**src/rtl/sram_arbiter.sv**
```systemverilog
// Two-port round-robin arbiter and transaction sequencer in front of sram_controller.
// It issues one command at a time, routes read data back to the issuing port, and aborts stalled commands.
module sram_arbiter #(
    parameter int unsigned TIMEOUT = 15
) (
    input  logic        clk,
    input  logic        rst_n,
    input  logic        req0,
    input  logic        req1,
    input  logic        we0,
    input  logic        we1,
    input  logic [15:0] addr0,
    input  logic [15:0] addr1,
    input  logic [15:0] wdata0,
    input  logic [15:0] wdata1,
    output logic        ack0,
    output logic        ack1,
    output logic        err0,
    output logic        err1,
    output logic [15:0] rdata0,
    output logic [15:0] rdata1,
    output logic        owner,
    output logic        active,
    output logic [15:0] ctl_addr,
    output logic [15:0] ctl_wdata,
    output logic        ctl_wr,
    output logic        ctl_rd,
    input  logic [15:0] ctl_rdata,
    input  logic        ctl_valid,
    input  logic        ctl_busy
);

    typedef enum logic [1:0] {StIdle, StIssue, StWait, StDone} state_e;

    localparam logic [7:0] TimeoutVal = 8'(TIMEOUT);

    state_e      state_q, state_d;
    logic        last_q, last_d;
    logic        owner_q, owner_d;
    logic        we_q, we_d;
    logic [7:0]  cnt_q, cnt_d;
    logic [15:0] addr_q, addr_d;
    logic [15:0] wdata_q, wdata_d;
    logic [15:0] rdata0_q, rdata0_d;
    logic [15:0] rdata1_q, rdata1_d;
    logic        ack0_q, ack0_d, ack1_q, ack1_d;
    logic        err0_q, err0_d, err1_q, err1_d;
    logic        wr_q, wr_d, rd_q, rd_d;
    logic        active_q, active_d;
    logic        grant;
    logic        grant_we;

    always_comb begin
        state_d  = state_q;
        last_d   = last_q;
        owner_d  = owner_q;
        we_d     = we_q;
        cnt_d    = cnt_q;
        addr_d   = addr_q;
        wdata_d  = wdata_q;
        rdata0_d = rdata0_q;
        rdata1_d = rdata1_q;
        ack0_d   = 1'b0;
        ack1_d   = 1'b0;
        err0_d   = 1'b0;
        err1_d   = 1'b0;
        wr_d     = 1'b0;
        rd_d     = 1'b0;
        grant    = 1'b0;
        grant_we = 1'b0;

        case (state_q)
            StIdle: begin
                if (!ctl_busy && (req0 || req1)) begin
                    // On a tie the port that was not served last wins.
                    grant    = (req0 && req1) ? ~last_q : req1;
                    grant_we = grant ? we1 : we0;
                    owner_d  = grant;
                    we_d     = grant_we;
                    addr_d   = grant ? addr1 : addr0;
                    wdata_d  = grant ? wdata1 : wdata0;
                    wr_d     = grant_we;
                    rd_d     = ~grant_we;
                    state_d  = StIssue;
                end
            end
            StIssue: begin
                cnt_d   = '0;
                state_d = StWait;
            end
            StWait: begin
                if (ctl_valid) begin
                    if (!we_q) begin
                        if (owner_q) rdata1_d = ctl_rdata;
                        else         rdata0_d = ctl_rdata;
                    end
                    ack0_d  = ~owner_q;
                    ack1_d  = owner_q;
                    state_d = StDone;
                end else begin
                    cnt_d = cnt_q + 8'd1;
                    if (cnt_d == TimeoutVal) begin
                        err0_d  = ~owner_q;
                        err1_d  = owner_q;
                        state_d = StDone;
                    end
                end
            end
            StDone: begin
                last_d  = owner_q;
                state_d = StIdle;
            end
            default: state_d = StIdle;
        endcase

        active_d = (state_d != StIdle);
    end

    always_ff @(posedge clk or negedge rst_n) begin
        if (!rst_n) begin
            state_q  <= StIdle;
            last_q   <= 1'b1;
            owner_q  <= 1'b0;
            we_q     <= 1'b0;
            cnt_q    <= '0;
            addr_q   <= '0;
            wdata_q  <= '0;
            rdata0_q <= '0;
            rdata1_q <= '0;
            ack0_q   <= 1'b0;
            ack1_q   <= 1'b0;
            err0_q   <= 1'b0;
            err1_q   <= 1'b0;
            wr_q     <= 1'b0;
            rd_q     <= 1'b0;
            active_q <= 1'b0;
        end else begin
            state_q  <= state_d;
            last_q   <= last_d;
            owner_q  <= owner_d;
            we_q     <= we_d;
            cnt_q    <= cnt_d;
            addr_q   <= addr_d;
            wdata_q  <= wdata_d;
            rdata0_q <= rdata0_d;
            rdata1_q <= rdata1_d;
            ack0_q   <= ack0_d;
            ack1_q   <= ack1_d;
            err0_q   <= err0_d;
            err1_q   <= err1_d;
            wr_q     <= wr_d;
            rd_q     <= rd_d;
            active_q <= active_d;
        end
    end

    assign ack0      = ack0_q;
    assign ack1      = ack1_q;
    assign err0      = err0_q;
    assign err1      = err1_q;
    assign rdata0    = rdata0_q;
    assign rdata1    = rdata1_q;
    assign owner     = owner_q;
    assign active    = active_q;
    assign ctl_addr  = addr_q;
    assign ctl_wdata = wdata_q;
    assign ctl_wr    = wr_q;
    assign ctl_rd    = rd_q;

endmodule

```
**config.mk**
```make
export PLATFORM = asap7
export DESIGN_NAME = sram_arbiter
export DESIGN_NICKNAME = d
export VERILOG_FILES = /design/src/rtl/sram_arbiter.sv
export SDC_FILE = /design/constraint.sdc
export NUM_CORES = 1
export LEC_CHECK = 0
export BUFFER_PORTS_ARGS = -buffer_cell BUFx3_ASAP7_75t_R
export CAP_MARGIN = 20
export CORE_UTILIZATION = 58
export CORNER = BC
export CTS_BUF_LIST = BUFx4_ASAP7_75t_R
export CTS_CLUSTER_SIZE = 28
export DETAILED_ROUTE_END_ITERATION = 8
export PLACE_DENSITY = 0.93
export SKIP_CTS_REPAIR_TIMING = 1
export SLEW_MARGIN = 20
export SYNTH_ARGS = -nofsm -noshare
export SYNTH_HDL_FRONTEND = slang
export SYNTH_SLANG_ARGS = --single-unit
```
**constraint.sdc**
```tcl
# times in ps, capacitances in fF
create_clock -name clk -period 515 [get_ports clk]
set_input_delay 25.75 -clock clk [delete_from_list [all_inputs] [get_ports clk]]
set_output_delay 25.75 -clock clk [all_outputs]
set_load 3 [all_outputs]
```
**asap7_excerpts/config.mk**
```make
# Excerpt of asap7/config.mk
# The design's config.mk overrides what is set with ?=.
export DONT_USE_CELLS          = *x1p*_ASAP7* *xp*_ASAP7*
export DONT_USE_CELLS          += SDF* ICG*
export PLACE_DENSITY ?= 0.60
export MIN_ROUTING_LAYER       ?= M2
export MIN_CLK_ROUTING_LAYER   ?= M4
export MAX_ROUTING_LAYER       ?= M7
```
**asap7_excerpts/tech.lef**
```lef
# Excerpt of asap7/lef/asap7_tech_1x_201209.lef
LAYER M1
  TYPE ROUTING ;
  DIRECTION VERTICAL ;
  PITCH 0.036 ;
  WIDTH 0.018 ;
END M1
LAYER M2
  TYPE ROUTING ;
  DIRECTION HORIZONTAL ;
  WIDTH 0.018 ;
  PITCH 0.045 0.036 ;
END M2
LAYER M3
  TYPE ROUTING ;
  DIRECTION VERTICAL ;
  PITCH 0.036 ;
  WIDTH 0.018 ;
END M3
LAYER M4
  TYPE ROUTING ;
  DIRECTION HORIZONTAL ;
  PITCH 0.048 ;
  WIDTH 0.024 ;
END M4
LAYER M5
  TYPE ROUTING ;
  DIRECTION VERTICAL ;
  PITCH 0.048 ;
  WIDTH 0.024 ;
END M5
LAYER M6
  TYPE ROUTING ;
  DIRECTION HORIZONTAL ;
  PITCH 0.064 ;
  WIDTH 0.032 ;
END M6
LAYER M7
  TYPE ROUTING ;
  DIRECTION VERTICAL ;
  PITCH 0.064 ;
  WIDTH 0.032 ;
  TYPE ROUTING ;
  DIRECTION VERTICAL ;
END M7
# Excerpt of asap7/lef/asap7sc7p5t_28_R_1x_220121a.lef
SITE asap7sc7p5t
  CLASS CORE ;
  SIZE 0.054 BY 0.270 ;
END asap7sc7p5t
```
**asap7_excerpts/setRC.tcl**
```tcl
# Excerpt of asap7/setRC.tcl
# Resistance in kohm and capacitance in fF, per um of wire. Final timing uses extracted values instead.
set_layer_rc -layer M2 -resistance 4.62311E-02 -capacitance 1.84542E-01
set_layer_rc -layer M3 -resistance 3.63251E-02 -capacitance 1.53955E-01
set_layer_rc -layer M4 -resistance 2.03083E-02 -capacitance 1.89434E-01
set_layer_rc -layer M5 -resistance 1.93005E-02 -capacitance 1.71593E-01
set_layer_rc -layer M6 -resistance 1.18619E-02 -capacitance 1.76146E-01
set_layer_rc -layer M7 -resistance 1.25311E-02 -capacitance 1.47030E-01
set_wire_rc -signal -resistance 3.23151E-02 -capacitance 1.73323E-01
set_wire_rc -clock -resistance 5.13971E-02 -capacitance 1.44549E-01
```
**asap7_excerpts/cells.lib**
```liberty
/* An excerpt, not the whole library; the values are those that the flow read. It holds, for a
   selection of cell families, the type with the most total area after synthesis (run 1). It also
   covers part of the worst setup path after layout (run 1). Delay tables are given for some arcs of
   that path, cut to the rows and columns near its slews and loads. Units and nominal conditions,
   the same in each file, are given once. Other cells, attributes and tables are omitted. */
/* asap7/lib/NLDM/asap7sc7p5t_AO_RVT_FF_nldm_211120.lib.gz */
library (asap7sc7p5t_AO_RVT_FF_nldm_211120) {
  delay_model : table_lookup;
  capacitive_load_unit (1,ff);
  leakage_power_unit : "1pW";
  time_unit : "1ps";
  voltage_unit : "1V";
  input_threshold_pct_fall : 50;
  input_threshold_pct_rise : 50;
  nom_temperature : 0;
  nom_voltage : 0.77;
  output_threshold_pct_fall : 50;
  output_threshold_pct_rise : 50;
  slew_lower_threshold_pct_fall : 10;
  slew_lower_threshold_pct_rise : 10;
  slew_upper_threshold_pct_fall : 90;
  slew_upper_threshold_pct_rise : 90;
  operating_conditions (PVT_0P77V_0C) {
    process : 1;
    temperature : 0;
    voltage : 0.77;
  }
  lu_table_template (delay_template_7x7_x1) {
    variable_1 : input_net_transition;
    variable_2 : total_output_net_capacitance;
  }
  cell (AO21x1_ASAP7_75t_R) {
    area : 0.08748;
    leakage_power () {
      value : 82.0151;
    }
    pin (Y) {
      direction : output;
      function : "(A1 * A2) + (B)";
      max_capacitance : 46.08;
      timing () {
        related_pin : "A2";
        timing_sense : positive_unate;
        timing_type : combinational;
        cell_rise (delay_template_7x7_x1) {
          index_1 ("160, 320");
          index_2 ("0.72, 1.44");
          values ( \
            "26.7957, 29.3292", \
            "31.6977, 34.6586" \
          );
        }
      }
    }
    pin (A1) {
      direction : input;
      capacitance : 0.620008;
    }
    pin (A2) {
      direction : input;
      capacitance : 0.634173;
    }
    pin (B) {
      direction : input;
      capacitance : 0.634463;
    }
  }
}
/* asap7/lib/NLDM/asap7sc7p5t_INVBUF_RVT_FF_nldm_220122.lib.gz */
library (asap7sc7p5t_INVBUF_RVT_FF_nldm_211120) {
  cell (INVx1_ASAP7_75t_R) {
    area : 0.04374;
    leakage_power () {
      value : 32.6162;
    }
    pin (Y) {
      direction : output;
      function : "!A";
      max_capacitance : 46.08;
    }
    pin (A) {
      direction : input;
      capacitance : 0.683716;
    }
  }
}
/* asap7/lib/NLDM/asap7sc7p5t_OA_RVT_FF_nldm_211120.lib.gz */
library (asap7sc7p5t_OA_RVT_FF_nldm_211120) {
  lu_table_template (delay_template_7x7_x1) {
    variable_1 : input_net_transition;
    variable_2 : total_output_net_capacitance;
  }
  cell (OA21x2_ASAP7_75t_R) {
    area : 0.10206;
    leakage_power () {
      value : 118.393;
    }
    pin (Y) {
      direction : output;
      function : "(A1 * B) + (A2 * B)";
      max_capacitance : 92.16;
      timing () {
        related_pin : "A2";
        timing_sense : positive_unate;
        timing_type : combinational;
        cell_rise (delay_template_7x7_x1) {
          index_1 ("10, 20");
          index_2 ("1.44, 2.88");
          values ( \
            "16.5926, 19.1316", \
            "19.3188, 21.8512" \
          );
        }
      }
    }
    pin (A1) {
      direction : input;
      capacitance : 0.618357;
    }
    pin (A2) {
      direction : input;
      capacitance : 0.64849;
    }
    pin (B) {
      direction : input;
      capacitance : 0.636321;
    }
  }
  cell (OAI21x1_ASAP7_75t_R) {
    area : 0.11664;
    pin (Y) {
      direction : output;
      function : "(!A1 * !A2) + (!B)";
      max_capacitance : 46.08;
      timing () {
        related_pin : "A1";
        timing_sense : negative_unate;
        timing_type : combinational;
        cell_rise (delay_template_7x7_x1) {
          index_1 ("80, 160, 320");
          index_2 ("23.04, 46.08");
          values ( \
            "88.3953, 146.111", \
            "113.971, 172.629", \
            "150.002, 223.298" \
          );
        }
      }
    }
    pin (A1) {
      direction : input;
      capacitance : 1.23921;
    }
    pin (A2) {
      direction : input;
      capacitance : 1.07892;
    }
    pin (B) {
      direction : input;
      capacitance : 1.37889;
    }
  }
}
/* asap7/lib/NLDM/asap7sc7p5t_SIMPLE_RVT_FF_nldm_211120.lib.gz */
library (asap7sc7p5t_SIMPLE_RVT_FF_nldm_250407) {
  cell (NAND2x1_ASAP7_75t_R) {
    area : 0.08748;
    cell_leakage_power : 73.0228;
    leakage_power () {
      value : 73.0228;
    }
    pin (Y) {
      direction : output;
      function : "(!A) + (!B)";
      max_capacitance : 46.08;
    }
    pin (A) {
      direction : input;
      capacitance : 1.07898;
    }
    pin (B) {
      direction : input;
      capacitance : 1.08055;
    }
  }
}
/* asap7/lib/NLDM/asap7sc7p5t_SEQ_RVT_FF_nldm_220123.lib */
library (asap7sc7p5t_SEQ_RVT_FF_nldm_220123) {
  lu_table_template (delay_template_7x7) {
    variable_1 : input_net_transition;
    variable_2 : total_output_net_capacitance;
  }
  cell (DFFASRHQNx1_ASAP7_75t_R) {
    area : 0.37908;
    leakage_power () {
      value : 190.671;
    }
    pin (QN) {
      direction : output;
      function : "IQN";
      max_capacitance : 46.08;
      timing () {
        related_pin : "CLK";
        timing_sense : non_unate;
        timing_type : rising_edge;
        cell_fall (delay_template_7x7) {
          index_1 ("5, 10, 20, 40");
          index_2 ("23.04, 46.08");
          values ( \
            "99.6584, 153.253", \
            "101.169, 154.744", \
            "103.966, 157.508", \
            "108.155, 161.747" \
          );
        }
      }
    }
    pin (CLK) {
      direction : input;
      capacitance : 0.503152;
    }
    pin (D) {
      direction : input;
      capacitance : 0.623429;
    }
    pin (RESETN) {
      direction : input;
      capacitance : 0.802909;
    }
    pin (SETN) {
      direction : input;
      capacitance : 1.16446;
    }
    ff (IQN,IQNN) {
      clear : "!SETN";
      clocked_on : "CLK";
      next_state : "!D";
      preset : "!RESETN";
    }
  }
}
```
* The excerpt's cells in the synthesized netlist (run 1)
Cells by type:
- DFFASRHQNx1 | number 84, area 31.843 sq um
- OA21x2 | number 51, area 5.205 sq um
- AO21x1 | number 57, area 4.986 sq um
- NAND2x1 | number 52, area 4.549 sq um
- INVx1 | number 83, area 3.630 sq um
- OAI21x1 | number 4, area 0.467 sq um
- types not in the excerpt (26) | number 128, area 12.801 sq um
- total | number 459, area 63.481 sq um

* Cell delays on the worst setup path of the routed design (run 1)
Extracted parasitics: loads include the wires, and delays are computed at the effective capacitance, not at the whole load.
Launch: path type reg-to-reg, launch clock arrival 46.7 ps
Arcs:
- DFFASRHQNx1 | timing arc CLK to QN, edge in and out rise to fall, wire delay to the input 0.0 ps, slew at the input 18.7 ps, fanout 35, load capacitance 24.65 fF, cell delay 103.0 ps, output arrival 149.7 ps
- OAI21x1 | timing arc A1 to Y, edge in and out fall to rise, wire delay to the input 1.9 ps, slew at the input 140.4 ps, fanout 34, load capacitance 26.67 fF, cell delay 112.5 ps, output arrival 264.1 ps
- AO21x1 | timing arc A2 to Y, edge in and out rise to rise, wire delay to the input 12.0 ps, slew at the input 187.1 ps, fanout 1, load capacitance 0.80 fF, cell delay 27.9 ps, output arrival 304.0 ps
- OA21x2 | timing arc A2 to Y, edge in and out rise to rise, wire delay to the input 0.1 ps, slew at the input 11.5 ps, fanout 1, load capacitance 0.76 fF, cell delay 15.8 ps, output arrival 319.8 ps
End of the path: arrival time 319.9 ps, data required time 548.4 ps, slack 228.5 ps

==> results of run 1 <==
## through the flow
stage / power (mW) / hold slack (ps) / cells / cell area [um2]
2_1_floorplan: 0.969 / -0.0417 / 542 / 67.1
3_3_place_gp: 1.16 / 40.6 / 743 / 80.6
3_5_place_dp: 1.18 / 40.8 / 744 / 80.9
4_1_cts: 1.31 / -11.8 / 760 / 82.3
5_1_grt: 1.36 / -0.595 / 787 / 84.3
6_report: 1.32 / 2.04 / 787 / 84.3
## cell usage in the layout (no fill, tap or decap), drive strengths merged
| master | synthesis | final |
|---|---|---|
| AOI22 | 1 | 1 |
| OR4 | 5 | 5 |
| OAI22 | 1 | 1 |
| BUF | 34 | 196 |
| AND4 | 3 | 3 |
| AND2 | 2 | 2 |
| NAND2 | 52 | 52 |
| XOR2 | 1 | 1 |
| XNOR2 | 1 | 1 |
| OA222 | 1 | 1 |
| OR5 | 3 | 3 |
| AO21 | 58 | 58 |
| OA21 | 51 | 51 |
| INV | 84 | 91 |
| NOR2 | 21 | 21 |
| OR3 | 5 | 5 |
| AO32 | 3 | 3 |
| OA211 | 33 | 33 |
| OAI21 | 4 | 4 |
| AND5 | 3 | 3 |
| OR2 | 1 | 1 |
| AOI21 | 2 | 2 |
| DFFASRHQN | 84 | 84 |
| TIEHI | 1 | 84 |
| AND3 | 5 | 5 |
## report_power, final
part	leakage (nW)	internal, mW	total, mW	switching (mW)
registers	9.93	0.400	0.515	0.115
clock network	1.04	0.0487	0.136	0.0871
logic	31.2	0.351	0.665	0.314
## worst min-delay path, stage by stage
cell,delay (ps)
BUFx3,10
AO21x1,13
OA21x2,16
## registers in the layout, indices dropped and copies added (netlist names), 2 cells and up
| name | cells |
|---|---|
| cnt_q | 8 |
| ctl_addr | 16 |
| ctl_wdata | 16 |
| rdata0 | 16 |
| rdata1 | 16 |
| state_q | 2 |
## worst paths after layout
kind | from | depth (start not counted) | slack (ps) | to
max | last_q | 3 | 229 | ctl_wdata[8]
min | wdata0[10] | 3 | 2 | ctl_wdata[10]
max reg2reg | last_q | 3 | 229 | ctl_wdata[8]
min reg2reg | cnt_q[4] | 1 | 46 | cnt_q[4]
max in group asynchronous | rst_n | 4 | 431 | last_q
min in group asynchronous | rst_n | 3 | 8 | ctl_wdata[9]
## final cells by class
type	count	area share
Multi-Input combinational cell	256	0.299
Clock buffer	9	0.0109
Tie cell	84	0.0436
Timing Repair Buffer	187	0.192
Tap cell	76	0.0263
Inverter	84	0.0438
Sequential cell	84	0.378
Clock inverter	7	0.00623
## kinds of logic after synthesis
kind of cell / count (synthesis) / share of synthesized area
and+or+nand+nor: 100 / 0.145
DFF: 84 / 0.502
xor gates and xnor gates: 2 / 0.00505
AOI/OAI and AO/OA: 154 / 0.247
other: 1 / 0.000689
buffers and inverters: 118 / 0.101
## per-layer routing
metal / up-vias / GRT usage / part of all wire
M7: - / 0 / 0
M6: 0 / 0 / 0
M5: 0 / 0.0422 / 0.046
M4: 67 / 0.0673 / 0.18
M3: 461 / 0.204 / 0.47
M2: 2702 / 0.247 / 0.30
M1: 1913 / - / -
==> metrics, run 1 <==
num rows=38; Initial Util=0.594; Buf/Inv on CP=0; H-tree levels=3; drt pass-1 iters=4; Final Hold Violating Endpoints=0; # DRC=0; M4 WL=roughly 260 um; largest net degree at the start of global routing=slightly above 70; Synth top area share=0.502; # fillers=539; Final min period=roughly 290 ps; number of global-route vias before repair=between 4000 and 5000; Avg Cell Area, Syn=0.138 um2; Pleak=around 42 nW; total CTS buffers=9; core area=~110 um2; first-pass GRT wire length=~2200 um; critical path type=flip-flop to flip-flop; worst slack, placed=around 230 ps; worst-margin pin slew=around 220 ps; Routed Antenna Nets=0; Critical Path Source Type=flip-flop; share of layout cells above drive strength 1=0.419; Layout Utilization=0.788; Worst-path clk slew=around 20 ps; Unique masters post-synth=32; endpoint class of the critical path=flip-flop; Crit Path Max Fanout=35; via count=roughly 5100; Layout area overhead=32.8%; DIE WIDTH=roughly 12 um; routed wire length=~1500 um; f_max=between 3000 and 4000 MHz; IO buf count=~160; Period Utilization, post-route=0.556; most frequent cell after synthesis=DFFASRHQNx1; yosys warns=1; most instantiated cells after synthesis=DFFASRHQNx1 (84), INVx1 (83), AO21x1 (57), NAND2x1 (52), OA21x2 (51); fin worst setup slack=229 ps; WL M3=699 um; number of max-cap violations=0; Skew-Pair Late Insertion Delay=approximately 48 ps; diode count=0; Die Ht=approximately 12 um; RSZ-0062 raised after global routing=no; area of the multi-input gates=between 20 and 30 um2; Clock Sink Count=84; nets=roughly 790; WL M2=approximately 450 um; CP cell instances=OAI21x1 > AO21x1 > OA21x2; FF+latch area=31.8 um2; WL per Instance=about 1.9 um; hold crit path type=input pin to flip-flop; CTS tree=built; detailed placement HPWL=about 1100 um; area of the die=around 160 um2; area leader, netlist=DFFASRHQNx1; critical path data arrival time=320 ps; total negative setup slack=0 ps; power per cell area=15600 nW/um2; Worst Skew=between 3 and 4 ps; Yosys reg bits=84; Clock Tree Buf Depth=2; crit-path leading delay family=compound AO/OA/AOI/OAI gates; Final setup viols=0; Synth async-reset ratio=1.00; Root Buffer Master=BUFx4; Post-Syn Area=63.5 um2; peak supply drop=roughly 6.6 mV; Vias/cell=6.53; outcome=complete, no violations; critical path required time=548 ps; GRT Total Usage=0.112; Max Slew Vio Count=0; GPL Wtd Cong=0.566; post-synthesis sequential area ratio=0.502; CP max-delay cell=OAI21x1; CP peak stage delay=112 ps; cells after synthesis=459; DRT iter0 DRCs=between 100 and 150; ranking of synthesized cells by area=DFFASRHQNx1 (50%), OA21x2 (8.2%), AO21x1 (7.9%); grt ovf=0; I/O pin count=160; ys flop type=DFFASRHQNx1; Relative slew margins=0.304
No activity file was read; power rests on OpenSTA's default activity.
==> inputs of run 2 (changes only) <==
- CORE_UTILIZATION: 58 -> 48
- PLACE_DENSITY: 0.93 -> 0.83
- clock period: 515 -> 250 ps (I/O delays scaled with it)
==> run 2 against run 1 <==
The run now ends with hold timing unresolved. Core utilization shrank 9.7 points. Die area grew 17%. Final cell count grew 10%. Largest power group unchanged. Worst hold slack lost 2.2 ps.
==> metrics, run 2 (synthesized netlist as in run 1, its figures left out) <==
outcome=finished, violations left (was complete, no violations); failing checks=hold timing; Crit Path Max Fanout=70 (was 35); Skew-Pair Late Insertion Delay=47 ps (was 48 ps); Worst Skew=3.03 ps (was 3.06 ps); share of layout cells above drive strength 1=0.472 (was 0.419); DRT iter0 DRCs=127 (was 110); Vias/cell=6.10 (was 6.53); total negative setup slack=0 ps (unchanged); total CTS buffers=9 (unchanged); num rows=42 (was 38); Root Buffer Master=BUFx4 (unchanged); Layout Utilization=0.691 (was 0.788); critical path data arrival time=267 ps (was 320 ps); area of the die=182 um2 (was 155 um2); total power=2.77 mW (was 1.32 mW); Relative slew margins=0.546 (was 0.304); via count=5282 (was 5143); Final setup viols=0 (unchanged); critical path type=flip-flop to flip-flop (unchanged); power per cell area=30900 nW/um2 (was 15600 nW/um2); GPL Wtd Cong=0.574 (was 0.566); # DRC=0 (unchanged); Clock Sink Count=84 (unchanged); grt ovf=0 (unchanged); Final min period=233 ps (was 286 ps); endpoint class of the critical path=flip-flop (unchanged); Die Ht=13.5 um (was 12.5 um); critical path required time=284 ps (was 548 ps); Initial Util=0.489 (was 0.594); Critical Path Source Type=flip-flop (unchanged); nets=865 (was 794); Max Slew Vio Count=0 (unchanged); routed wire length=1480 um (about the same); worst hold slack=-0.152 ps (was 2.04 ps); commonest non-fill, non-tap cell in the layout=BUFx3 (unchanged); Clock Tree Buf Depth=2 (unchanged); I/O pin count=160 (unchanged); commonest non-fill, non-tap cells in the layout=BUFx3 (165), BUFx2 (90), DFFASRHQNx1 (84), TIEHIx1 (84), INVx1 (83) (was BUFx3 (159), DFFASRHQNx1 (84), TIEHIx1 (84)); peak supply drop=7.47 mV (was 6.59 mV); f_max=4290 MHz (was 3490 MHz); WL per Instance=1.71 um (was 1.88 um); post-route cell area=89.7 um2 (was 84.3 um2); largest net degree at the start of global routing=71 (unchanged); Final Hold Violating Endpoints=1 (was 0); placed instance area=81.8 um2 (was 80.9 um2); CTS tree=built (unchanged); WL M3=659 um (was 699 um); M4 WL=232 um (was 261 um); Routed Antenna Nets=0 (unchanged); Critical path origin=state_q[1] (was last_q); Worst-path clk slew=19 ps (was 20 ps); first-pass GRT wire length=2220 um (was 2240 um); hold crit path type=input pin to async pin (was input pin to flip-flop); Layout area overhead=41.4% (was 32.8%); IO buf count=159 (unchanged); number of global-route vias before repair=4650 (was 4712); Period Utilization, post-route=0.933 (was 0.556); worst-margin pin slew=145 ps (was 223 ps); DIE WIDTH=13.5 um (was 12.5 um); core area=130 um2 (was 107 um2); number of max-cap violations=0 (unchanged); diode count=0 (unchanged); RR Startpoint=state_q[1] (was last_q); detailed placement HPWL=1060 um (was 1070 um); # fillers=650 (was 539); GRT Total Usage=0.0942 (was 0.112); RSZ-0062 raised after global routing=no (unchanged); Pleak=45.6 nW (was 42.2 nW); WL M2=523 um (was 446 um); drt pass-1 iters=4 (unchanged); H-tree levels=3 (unchanged)
-- run 2: changes by cell type in the layout (fill, tap and decap cells not counted), sizes merged --
cell  delta
INV      -1
BUF     +72
-- run 2: where the power goes --
group          internal, mW  total, mW  switching, mW
registers             0.826       1.02          0.198
clock network         0.106      0.277          0.171
logic                 0.779       1.47          0.693
-- run 2: final cells by class --
| type | instances | area (um2) | area share |
|---|---|---|---|
| Timing Repair Buffer | 258 | 21.4 | 0.239 |
| Multi-Input combinational cell | 256 | 25.2 | 0.281 |
| Tap cell | 84 | 2.45 | 0.0273 |
| Clock inverter | 6 | 0.408 | 0.00455 |
| Inverter | 84 | 3.69 | 0.0411 |
| Clock buffer | 10 | 1.02 | 0.0114 |
| Sequential cell | 84 | 31.8 | 0.355 |
| Tie cell | 84 | 3.67 | 0.0409 |
-- run 2: worst max-delay path: stages (launching register included) --
cell and delay, ps:
DFFASRHQNx1 74, NAND2x1 13, OR3x2 26, BUFx6f 22
NAND2x1 24, OA21x2 18
-- run 2: final timing paths --
path | cells past startpoint | slack, ps | endpoint
setup / recovery | 5 | 17 | ctl_addr[9]
hold / removal | 3 | -0.2 | rdata1[14]
setup reg to reg | 5 | 17 | ctl_addr[9]
hold reg to reg | 1 | 46 | cnt_q[4]
max in group asynchronous | 4 | 168 | rdata1[8]
min in group clk | 4 | 2 | rdata1[6]
-- run 2: per-layer routing --
metal / GRT usage / vias to the layer above / share of wire
M7: 0 / - / 0
M6: 0 / 0 / 0
M5: 0.0399 / 0 / 0.043
M4: 0.0490 / 72 / 0.16
M3: 0.165 / 420 / 0.45
M2: 0.217 / 2735 / 0.35
M1: - / 2055 / -
-- run 2: per-stage QoR --
step | worst slack [ps] | cells
2_1_floorplan | 72.7 | 542
3_3_place_gp | 50.3 | 760
3_5_place_dp | 47.2 | 760
4_1_cts | 42.8 | 776
5_1_grt | 27.9 | 866
6_report | 16.8 | 866
==> inputs of run 3 (changes only) <==
- CORE_UTILIZATION: 48 -> 58
- PLACE_DENSITY: 0.83 -> 0.93
- clock period: 250 -> 270 ps (I/O delays scaled with it)
==> run 3 against run 2 <==
Global-route usage is 1.6 points higher. Largest power group unchanged. Flip-flop and latch count stayed put. Clock-buffer cell count is 1 higher. Highest routed layer unchanged. Die area is 15% lower. Clock power is 9.4% lower. Final area is 1.8% lower. The flow now finishes without violations. Clock skew is 0.12 ps lower.
==> metrics, run 3 (synthesized netlist as in run 1, its figures left out) <==
Critical Path Source Type=flip-flop (unchanged); Skew-Pair Late Insertion Delay=47 ps (about the same); Vias/cell=6.48 (was 6.10); clock share of power=0.099 (was 0.100); total CTS buffers=9 (unchanged); WL per Instance=1.85 um (was 1.71 um); placed instance area=81.5 um2 (was 81.8 um2); combinational share of power=0.530 (was 0.531); routed wire length=1550 um (was 1480 um); Internal Power=1.56 mW (was 1.71 mW); DRT iter0 DRCs=157 (was 127); Worst Skew=2.91 ps (was 3.03 ps); grt ovf=0 (unchanged); peak supply drop=13.2 mV (was 7.47 mV); RR Startpoint=state_q[0] (was state_q[1]); outcome=complete, no violations (was finished, violations left); worst hold slack=0.397 ps (was -0.152 ps); GRT Total Usage=0.111 (was 0.0942); critical path type=flip-flop to flip-flop (unchanged); cells on worst reg2reg path=6 (was 5); detailed placement HPWL=1080 um (was 1060 um); DP Cell Count=753 (was 760); post-route cell area=88.1 um2 (was 89.7 um2); critical path data arrival time=257 ps (was 267 ps); Pleak=44.8 nW (was 45.6 nW); RSZ-0062 raised after global routing=no (unchanged); Crit path depth=6 (was 5); # DRC=0 (unchanged); num rows=38 (was 42); CP peak stage delay=47 ps (was 74 ps); Final setup viols=0 (unchanged); Final min period=223 ps (was 233 ps); commonest non-fill, non-tap cells in the layout=BUFx3 (167), DFFASRHQNx1 (84), TIEHIx1 (84) (was BUFx3 (165), BUFx2 (90), DFFASRHQNx1 (84), TIEHIx1 (84), INVx1 (83)); via count=5433 (was 5282); diode count=0 (unchanged); total negative setup slack=0 ps (unchanged); hold crit path type=input pin to async pin (unchanged); commonest non-fill, non-tap cell in the layout=BUFx3 (unchanged); Sw Share=0.386 (was 0.383); number of global-route vias before repair=4697 (was 4650); IO buf count=159 (unchanged); DIE WIDTH=12.5 um (was 13.5 um); Psw=0.977 mW (was 1.06 mW); Worst-path clk slew=17 ps (was 19 ps); I/O pin count=160 (unchanged); Critical path origin=state_q[0] (was state_q[1]); Period Utilization, post-route=0.827 (was 0.933); number of max-cap violations=0 (unchanged); Layout area overhead=38.8% (was 41.4%); Initial Util=0.594 (was 0.489); CTS tree=built (unchanged); cell repeated most along the worst path=NAND2x1 (unchanged); Clock Tree Buf Depth=2 (unchanged); CP endpoint=ctl_wdata[9] (was ctl_addr[9]); Max Slew Vio Count=0 (unchanged); Routed Antenna Nets=0 (unchanged); nets=848 (was 865); Relative slew margins=0.555 (was 0.546); critical path required time=304 ps (was 284 ps); area of the die=155 um2 (was 182 um2); Clock Sink Count=84 (unchanged); CP max-delay cell=DFFASRHQNx1 (unchanged); Die Ht=12.5 um (was 13.5 um); largest net degree at the start of global routing=71 (unchanged); f_max=4480 MHz (was 4290 MHz); R2R Path End=ctl_wdata[9] (was ctl_addr[9]); CP cell instances=BUFx3 > NAND2x1 > OR3x2 > BUFx6f > NAND2x1 > OA21x2 (was NAND2x1 > OR3x2 > BUFx6f > NAND2x1 > OA21x2); power per cell area=28800 nW/um2 (was 30900 nW/um2); crit-path leading delay family=simple AND/OR/NAND/NOR gates (was flip-flops); endpoint class of the critical path=flip-flop (unchanged); Buf/Inv on CP=2 (was 1); first-pass GRT wire length=2210 um (was 2220 um); core area=107 um2 (was 130 um2); drt pass-1 iters=4 (unchanged); H-tree levels=3 (unchanged); Reg power frac=0.371 (was 0.369); final non-filler cell total=839 (was 866); share of layout cells above drive strength 1=0.459 (was 0.472); Final Hold Violating Endpoints=0 (was 1); worst-margin pin slew=142 ps (was 145 ps); R2R Setup Slk=47 ps (was 17 ps); GPL Wtd Cong=0.584 (was 0.574); Crit Path Max Fanout=70 (unchanged); Root Buffer Master=BUFx4 (unchanged)
==> run 3: cell type report <==
cell class | count | area, um2
Clock inverter | 3 | 0.204
Timing Repair Buffer | 241 | 20.1
Fill cell | 466 | 18.8
Clock buffer | 11 | 1.12
Inverter | 84 | 3.69
Sequential cell | 84 | 31.8
Tie cell | 84 | 3.67
Tap cell | 76 | 2.22
Multi-Input combinational cell | 256 | 25.2
==> run 3: power groups by stage <==
| stage | Combinational, mW | Clock (mW) | Sequential (mW) |
|---|---|---|---|
| after CTS | 1.31 | 0.252 | 0.937 |
| after detailed placement | 1.31 | 0 | 0.948 |
| after global placement | 1.29 | 0 | 0.943 |
| after floorplan | 0.928 | 0 | 0.921 |
| final | 1.34 | 0.251 | 0.939 |
| after global routing | 1.40 | 0.266 | 0.951 |
==> run 3: worst min path at each step <==
stage / startpoint / to / slack, ps / depth (start not counted)
after global placement: ctl_rdata[7] / rdata0[7] / 28 / 2
after CTS: ctl_rdata[8] / rdata0[8] / -23 / 2
after detailed placement: ctl_rdata[0] / rdata0[0] / 29 / 2
final: rst_n / rdata0[13] / 0.4 / 3
after global routing: ctl_rdata[7] / rdata0[7] / -0.2 / 4
after floorplan: rst_n / last_q / -12 / 0
==> run 3: worst min-delay path: stages <==
cell	delay (ps)
BUFx2	10
BUFx2	12
BUFx3	33
==> run 3: per-layer routing <==
metal  global-route usage  routed length, um
M4                 0.0652                259
M2                  0.242                466
M6                      0                  0
M7                      0                  0
M5                 0.0425                 68
M3                  0.203                758
==> run 3: through the flow <==
step                      setup slack [ps]   util  power, mW
final                                 46.6  0.824       2.53
after CTS                             67.9  0.775       2.50
after detailed placement              71.4  0.763       2.26
after floorplan                       92.7      -       1.85
after global placement                74.6  0.763       2.23
after global routing                  54.2  0.824       2.61
